## config.mk

```make
export PLATFORM = asap7
export DESIGN_NAME = poly_eval_core
export DESIGN_NICKNAME = d
export VERILOG_FILES = /design/src/rtl/poly_eval_core.sv
export SDC_FILE = /design/constraint.sdc
export NUM_CORES = 2
export LEC_CHECK = 0
export ABC_AREA = 0
export BUFFER_PORTS_ARGS = -buffer_cell BUFx2_ASAP7_75t_R
export CORE_UTILIZATION = 55
export CORNER = BC
export DETAILED_ROUTE_END_ITERATION = 12
export PLACE_DENSITY = 0.77
export SLEW_MARGIN = 10
export SYNTH_ARGS = -nofsm -noshare
export SYNTH_HDL_FRONTEND = slang
export SYNTH_SLANG_ARGS = --single-unit
```

## constraint.sdc

```tcl
# times in ps, capacitances in fF
create_clock -name clock -period 800 [get_ports clock]
set_input_delay 160 -clock clock [delete_from_list [all_inputs] [get_ports clock]]
set_output_delay 160 -clock clock [all_outputs]
set_load 2 [all_outputs]
```

## src/rtl/poly_eval_core.sv

```systemverilog
// Horner polynomial evaluator fed by FWFT instruction/data FIFOs.
// Build option SATURATE_EN: clamp each step on overflow instead of wrapping.
module poly_eval_core #(
  parameter int DATA_W     = 16,
  parameter int ACC_W      = 32,
  parameter int DEG_W      = 4,
  parameter int MAX_DEGREE = 15
) (
  input  logic              clock,
  input  logic              reset,
  input  logic              empty_instruction,
  input  logic [DEG_W+1:0]  instruction,
  output logic              read_enable_instruction,
  input  logic              empty_data,
  input  logic [DATA_W-1:0] data,
  output logic              read_enable_data,
  input  logic              full_result,
  output logic [ACC_W-1:0]  result,
  output logic              write_enable_result,
  input  logic              full_status,
  output logic [7:0]        status,
  output logic              write_enable_status,
  output logic              busy
);

  localparam int PW = ACC_W + DATA_W + 1;

  typedef enum logic [1:0] {
    IDLE, LOAD_X, ACCUM, WRITE
  } state_t;

  state_t                    state_q;
  logic signed [ACC_W-1:0]   acc_q;
  logic signed [DATA_W-1:0]  x_q;
  logic        [DEG_W-1:0]   deg_q;
  logic        [DEG_W-1:0]   cnt_q;
  logic                      ovf_q;
  logic        [5:0]         seq_q;
  logic        [ACC_W-1:0]   result_q;
  logic        [7:0]         status_q;
  logic                      we_q;

  logic [1:0]               op;
  logic [DEG_W-1:0]         deg;
  logic                     illegal;
  logic signed [PW-1:0]     acc_ext;
  logic signed [PW-1:0]     x_ext;
  logic signed [PW-1:0]     c_ext;
  logic signed [PW-1:0]     exact;
  logic [PW-ACC_W:0]        hi;
  logic                     step_ovf;
  logic                     ovf_d;
  logic [ACC_W-1:0]         acc_d;

  assign op      = instruction[DEG_W+1:DEG_W];
  assign deg     = instruction[DEG_W-1:0];
  assign illegal = (op == 2'b11) || (int'(deg) > MAX_DEGREE);

  // Exact step value; upper bits must all match the ACC_W sign bit.
  assign acc_ext  = {{(DATA_W+1){acc_q[ACC_W-1]}}, acc_q};
  assign x_ext    = {{(ACC_W+1){x_q[DATA_W-1]}}, x_q};
  assign c_ext    = {{(ACC_W+1){data[DATA_W-1]}}, data};
  assign exact    = acc_ext * x_ext + c_ext;
  assign hi       = exact[PW-1:ACC_W-1];
  assign step_ovf = !((&hi) || !(|hi));
  assign ovf_d    = ovf_q | step_ovf;

`ifdef SATURATE_EN
  always_comb begin
    acc_d = exact[ACC_W-1:0];
    if (step_ovf)
      acc_d = exact[PW-1] ? {1'b1, {(ACC_W-1){1'b0}}}
                          : {1'b0, {(ACC_W-1){1'b1}}};
  end
`else
  assign acc_d = exact[ACC_W-1:0];
`endif

  assign read_enable_instruction =
    !reset && (state_q == IDLE) && !empty_instruction;
  assign read_enable_data =
    !reset && !empty_data &&
    ((state_q == LOAD_X) || (state_q == ACCUM));

  assign write_enable_result = we_q;
  assign write_enable_status = we_q;
  assign result              = result_q;
  assign status              = status_q;
  assign busy                = (state_q != IDLE);

  always_ff @(posedge clock) begin
    if (reset) begin
      state_q  <= IDLE;
      acc_q    <= '0;
      x_q      <= '0;
      deg_q    <= '0;
      cnt_q    <= '0;
      ovf_q    <= 1'b0;
      seq_q    <= '0;
      result_q <= '0;
      status_q <= '0;
      we_q     <= 1'b0;
    end else begin
      we_q <= 1'b0;
      unique case (state_q)
        IDLE: begin
          if (!empty_instruction) begin
            deg_q <= deg;
            cnt_q <= '0;
            acc_q <= '0;
            ovf_q <= 1'b0;
            if (illegal) begin
              result_q <= '0;
              status_q <= {1'b0, 1'b1, seq_q};
              state_q  <= WRITE;
            end else if (op == 2'b00) begin
              state_q <= LOAD_X;
            end else if (op == 2'b01) begin
              x_q     <= DATA_W'(1);
              state_q <= ACCUM;
            end
          end
        end
        LOAD_X: begin
          if (!empty_data) begin
            x_q     <= data;
            state_q <= ACCUM;
          end
        end
        ACCUM: begin
          if (!empty_data) begin
            acc_q <= acc_d;
            ovf_q <= ovf_d;
            if (cnt_q == deg_q) begin
              result_q <= acc_d;
              status_q <= {ovf_d, 1'b0, seq_q};
              state_q  <= WRITE;
            end else begin
              cnt_q <= cnt_q + 1'b1;
            end
          end
        end
        WRITE: begin
          if (!full_result && !full_status) begin
            we_q    <= 1'b1;
            seq_q   <= seq_q + 6'd1;
            state_q <= IDLE;
          end
        end
        default: state_q <= IDLE;
      endcase
    end
  end

endmodule

```

# Word level (Yosys, flattened, before mapping)
# Cells that the tools add are included.
[word_totals]
register_bits = 106
in_bits = 28
elab_cells = 99
[op_classes]
n_addsub = 3
mul = 1
n_eq_ne = 17
n_mux = 36
bitwise_logic = 3
reduce_logical = 29
[op_table]
columns = ["cell", "count"]
rows = [
  ["32-bit two-way mux", 6],
  ["32-bit one-hot mux with 2 select lines", 2],
  ["16-bit two-way mux", 5],
  ["48-bit by 16-bit adder with 49-bit output", 1],
  ["32-bit by 16-bit multiplier with 48-bit output", 1],
  ["8-bit two-way mux", 4],
  ["16-bit one-hot mux with 2 select lines", 1],
  ["18-bit AND reduction", 1],
  ["18-bit OR reduction", 1],
  ["2-bit two-way mux", 8],
  ["2-bit inequality test, second input constant", 8],
  ["8-bit one-hot mux with 2 select lines", 1],
  ["4-bit two-way mux", 3],
  ["6-bit AND reduction", 2],
  ["2-bit one-hot mux with 4 select lines", 1],
  ["4-bit one-hot mux with 2 select lines", 1],
  ["1-bit zero test", 7],
  ["6-bit by 1-bit adder with 6-bit output, second input constant", 1],
  ["2-bit == test, second input constant", 3],
  ["2-bit nonzero test", 3],
  ["1-bit logical AND", 5],
  ["5-bit AND reduction", 1],
  ["4-bit by 1-bit adder with 4-bit output, second input constant", 1],
  ["2-bit by 1-bit == test with 1-bit output, second input constant", 2],
  ["other kinds (13)", 20],
]

# Depth between registers and ports, before layout
[logic_depth]
depth_word = 10
ltp_mapped = 30
mapped_depth_nobuf = 29

# Worst setup path before layout
# No wires, ideal clock.
[synth_path]
path_type = "input to register"
start = "in data[15]"
end = "reg ovf_q"
setup_ps = 10.1
arrival_time_ps = 789.6
required_ps = 789.9
setup_slack_ps = 0.3
stages = 24
path_buffers = 2
cell_sequence = "BUFx2 INVx1 BUFx2 FAx1 FAx1 INVx1 FAx1 INVx1 FAx1 INVx1 FAx1 XOR2x2 AND2x2 AND3x1 AND3x1 INVx1 AOI211x1 OR5x1 AO31x2 XNOR2x2 OR5x1 OR5x1 OA33x2 OA211x2"
[synth_between]
elab_chain_len = 8
word_cells_on_any_way = 9
cone_classes = "add/sub (1); mux (2); bitwise (1); reduce/logical (5)"
[synth_lines]
columns = ["item", "line", "text"]
rows = [
  ["start: declaration", "15", "input logic [DATA_W-1:0] data,"],
  ["48-bit by 16-bit adder with 49-bit output (*)", "63", "assign exact = acc_ext * x_ext + c_ext;"],
  ["18-bit OR reduction", "65", "assign step_ovf = !((&hi) || !(|hi));"],
  ["1-bit zero test", "65", ""],
  ["1-bit logical OR (*)", "65", ""],
  ["1-bit zero test (*)", "65", ""],
  ["1-bit OR (*)", "66", "assign ovf_d = ovf_q | step_ovf;"],
  ["1-bit two-way mux (*)", "131", "if (!empty_data) begin"],
  ["1-bit one-hot mux with 2 select lines (*)", "105", "unique case (state_q)"],
  ["end signal: assignment", "133", "ovf_q <= ovf_d;"],
  ["end: declaration", "37", "logic ovf_q;"],
]
# Every way passes the cells marked *; elsewhere a longest branch is shown, timed or not. The select of a mux whose other input is x is not followed.
# A chain may end at the register's enable or synchronous reset.

# Final worst setup path
[layout_path]
start = "reg x_q[3]"
end = "reg ovf_q"
[layout_between]
elab_chain_len = 9
word_cells_on_any_way = 10
cone_classes = "add/sub (1); mul (1); mux (2); bitwise (1); reduce/logical (5)"
[layout_lines]
columns = ["item", "line", "text"]
rows = [
  ["start: declaration", "34", "logic signed [DATA_W-1:0] x_q;"],
  ["start signal: assignment", "126", "x_q <= data;"],
  ["32-bit by 16-bit multiplier with 48-bit output (*)", "63", ""],
  ["48-bit by 16-bit adder with 49-bit output (*)", "63", ""],
  ["18-bit OR reduction", "65", ""],
  ["1-bit zero test", "65", ""],
  ["1-bit logical OR (*)", "65", ""],
  ["1-bit zero test (*)", "65", ""],
  ["1-bit OR (*)", "66", ""],
  ["1-bit two-way mux (*)", "131", ""],
  ["1-bit one-hot mux with 2 select lines (*)", "105", ""],
]
# Marks and branches as above.

==> flow_results.org <==
** Final layout
- Fill cells in the final layout number between 3,000 and 4,000.
- Cell Count, Final, Fillers Out :: 3,449
- P&R area growth vs syn :: 3.15%
- Share of layout cells above drive strength 1 :: 0.276
- Antenna fix cells :: 0
- Number of nets at the end of the flow :: approximately 3,800

** Timing
- Final count of pins violating max slew :: 0
- For the pin with the worst max-slew slack, the measured transition is 260 ps.
- Highest achievable clock rate :: ~1300 MHz
- Total count of hold-check failures in the final report :: 0
- For the finished layout, the period the worst path requires is roughly 780 ps.
- Setup repair after global routing left no endpoint under its margin.
- Max-slew headroom :: 0.188
- In the finished design, the share of the clock period the worst path needs comes to 0.975.
- For the final database, setup skew stands at between 4 and 5 ps.
- Final setup violation count :: 0

** CTS
- Setup Fix Bufs, Post-CTS :: 0
- The H-tree generated during clock tree synthesis spans 3 levels.
- Number of clock sinks seen by CTS :: around 110
- The number of clock buffers added by TritonCTS is 9.
- Insertion delay of the later-clocked pin in the worst-skew pair :: ~46 ps
- Cell chosen for the clock root :: BUFx8_ASAP7_75t_R
- Buffer depth of the longest clock path :: 2
- TritonCTS built the clock tree.
- Clock-pin slew was measured on the worst setup and hold paths at approximately 17 ps.
- Once the clock tree was built, the resizer swapped 0 gates to a different size.
- In this run, post-CTS hold repair placed 0 buffers.

** Min path
- Class of the tightest hold or removal check :: reg -> reg

** Logic synthesis
- Post-Syn Area :: approximately 350 µm²
- Top area cells in the synthesized netlist :: FAx1_ASAP7_75t_R (29%), INVx1_ASAP7_75t_R (12%), NOR2x1_ASAP7_75t_R (11%)
- The number of nets handed over by synthesis was ~3,800.
- Proportion of netlist area held by the largest area contributor :: 0.288
- Flops & latches, synth :: 106
- Most numerous cell in the Yosys netlist :: INVx1_ASAP7_75t_R
- Most used flip-flop cell after synthesis :: DFFHQNx1_ASAP7_75t_R
- Of the synthesized area, sequential elements account for 0.0891.
- By count the netlist is led by INVx1_ASAP7_75t_R (927), FAx1_ASAP7_75t_R (490), NOR2x1_ASAP7_75t_R (450).
- For this run, the number of Yosys warnings is 1.
- Cell taking the most area after synthesis :: FAx1_ASAP7_75t_R
- Averaged over all synthesized cells, the footprint is 0.107 µm².
- After synthesis, the share of flip-flops with an asynchronous set or reset is 0.
- After technology mapping, the gate count stands at 3,245.
- Synthesis instantiated 43 different standard cells from the library.

** Job
- The tool flagged a number of max-cap violations equal to 0.

** Drt
- Total via count in the routed design :: 23,900
- Via count normalized by instance count :: between 6 and 7
- The routed design has about 7100 µm of wire.
- For this run, the detailed router's first-pass iteration total came to 4.
- After detailed routing, the average wire length per cell comes to slightly above 2 µm.
- The detailed router finished its first iteration with between 500 and 600 violations.
- Post-route ant nets :: 0
- After detailed routing, the number of remaining DRC violations is 0.

** GRT
- Global-route wire length before repair :: around 12,000 µm
- The number of global-route vias before repair was approximately 23,000.
- Entering global routing, the biggest net connects 93 pins.
- GRT Total Usage :: 0.122
- After global routing the overflow that remains totals 0.

** Setup path
- Highest net fanout along the worst path :: 21
- Counting stages on the worst path, the most repeated cell is FAx1_ASAP7_75t_R.
- Data required time at the worst endpoint :: 844 ps
- The worst setup path is captured at a flop.
- Max stage delay on crit path :: 68 ps
- STA classifies the critical path startpoint as a flop.
- The slowest stage of the critical path belongs to the cell FAx1_ASAP7_75t_R.
- Arrival time worst endpoint :: roughly 820 ps
- The worst setup path is of the reg -> reg kind.

** Floorplan
- Standard-cell rows :: 92
- Vert. Die Dim :: ~27 µm
- Io pins :: 73
- The total area inside the core boundary comes to 622 µm².
- Initial core utilization :: 0.557
- Measured along the x axis, the die boundary spans between 20 and 30 µm.
- The die covers roughly 740 µm².

** Place
- Number of buffers added on ports :: a little over 70
- Global placer's final weighted congestion :: between 0.6 and 0.7
- Summed over all nets, the half-perimeter wirelength after detailed placement is a little over 6000 µm.
- DP Cell Count :: between 3,000 and 4,000

** Power and ir drop
- IR analysis of the VDD net gives a maximum drop of about 1800 µV.
- Pwr/cell area :: around 2800 mW/mm²
- The analysis attributes to cell leakage a power of roughly 270 nW.
- PnR Total Power :: slightly above 1 mW

** Outcome
- Run status :: finished clean
power breakdown:
group          switching (mW)  internal [mW]
logic                   0.328          0.259
clock network          0.0806         0.0677
registers              0.0304          0.241
total                   0.439          0.568
registers in the layout, summed over array words and instances (netlist names), 2 cells and up:
name,cells
acc_q,32
result,32
x_q,16
status,8
seq_q,6
cnt_q,4
deg_q,4
state_q,2
critical path, delay by kind of cell, from the launching register on:
family,cells,cell delay [ps]
adders and majority gates,6,258
and+or+nand+nor,6,155
AOI/OAI and AO/OA,7,154
buffers and inverters,6,97
DFF,1,54
xor gates and xnor gates,1,38
placed cells by master (no fill, tap or decap), types with 2 or more instances in the layout:
cell type / instances
AOI21x1_ASAP7_75t_R: 12
NOR2x1_ASAP7_75t_R: 450
AO32x1_ASAP7_75t_R: 6
OA31x2_ASAP7_75t_R: 2
AO31x2_ASAP7_75t_R: 2
DFFHQNx1_ASAP7_75t_R: 106
BUFx3_ASAP7_75t_R: 86
AO221x1_ASAP7_75t_R: 5
AND2x2_ASAP7_75t_R: 126
INVx1_ASAP7_75t_R: 926
OA21x2_ASAP7_75t_R: 66
BUFx8_ASAP7_75t_R: 9
AND4x1_ASAP7_75t_R: 10
OAI21x1_ASAP7_75t_R: 37
OR3x1_ASAP7_75t_R: 44
MAJx2_ASAP7_75t_R: 61
OR2x2_ASAP7_75t_R: 174
OR5x1_ASAP7_75t_R: 7
AND3x1_ASAP7_75t_R: 58
NAND2x1_ASAP7_75t_R: 82
FAx1_ASAP7_75t_R: 490
BUFx6f_ASAP7_75t_R: 22
OA211x2_ASAP7_75t_R: 59
OA22x2_ASAP7_75t_R: 2
NAND3x1_ASAP7_75t_R: 9
OR4x1_ASAP7_75t_R: 14
XNOR2x2_ASAP7_75t_R: 123
AOI211x1_ASAP7_75t_R: 11
AO211x2_ASAP7_75t_R: 4
BUFx2_ASAP7_75t_R: 72
AO22x1_ASAP7_75t_R: 17
INVx3_ASAP7_75t_R: 2
XOR2x2_ASAP7_75t_R: 78
NOR3x1_ASAP7_75t_R: 6
AO21x1_ASAP7_75t_R: 72
worst paths after layout:
kind         slack, ps  cells past startpoint      start         to
min                 46                      2  status[6]  status[6]
min reg2reg         46                      2  status[6]  status[6]
max                 20                     26     x_q[3]      ovf_q
max reg2reg         20                     26     x_q[3]      ovf_q
layout make-up:
| class | count | area [µm²] | area share |
|---|---|---|---|
| clock buffers | 11 | 1.92 | 0.00538 |
| clock inverters | 5 | 0.729 | 0.00204 |
| inverters | 927 | 40.6 | 0.113 |
| multi-input cells | 2036 | 262 | 0.733 |
| flip-flops and latches | 106 | 30.9 | 0.0864 |
| well taps | 184 | 5.37 | 0.0150 |
| repair buffers | 180 | 16.0 | 0.0447 |
through the flow:
stage          setup slack (ps)  setup TNS, ps  hold WS (ps)  utilization  instance area, µm²
2_1_floorplan             0.341              0          47.5            -                 347
3_3_place_gp               7.59              0          46.0        0.570                 355
3_5_place_dp              -1.14          -1.14          45.7        0.570                 355
4_1_cts                    25.7              0          46.1        0.574                 357
5_1_grt                   0.558              0          47.7        0.575                 358
6_report                   20.0              0          46.0        0.575                 358
metal layers:
metal | track usage | vias up | routed length, µm
M5 | 0.0177 | 2 | 142
M2 | 0.270 | 13900 | 2260
M1 | - | 8367 | -
M3 | 0.281 | 1553 | 4040
M7 | 0 | - | 0
M6 | 0 | 0 | 0
M4 | 0.0164 | 140 | 698
cells by family after synthesis:
group / count (synthesis) / synth area share
AND/OR/NAND/NOR: 983 / 0.253
buffers and inverters: 1103 / 0.155
flip-flops: 106 / 0.0891
adder cells (fa/ha/maj): 551 / 0.311
AO/OA/AOI/OAI: 300 / 0.0983
XOR/XNOR: 202 / 0.0934
Note: power is estimated with default switching activity, not from simulation.
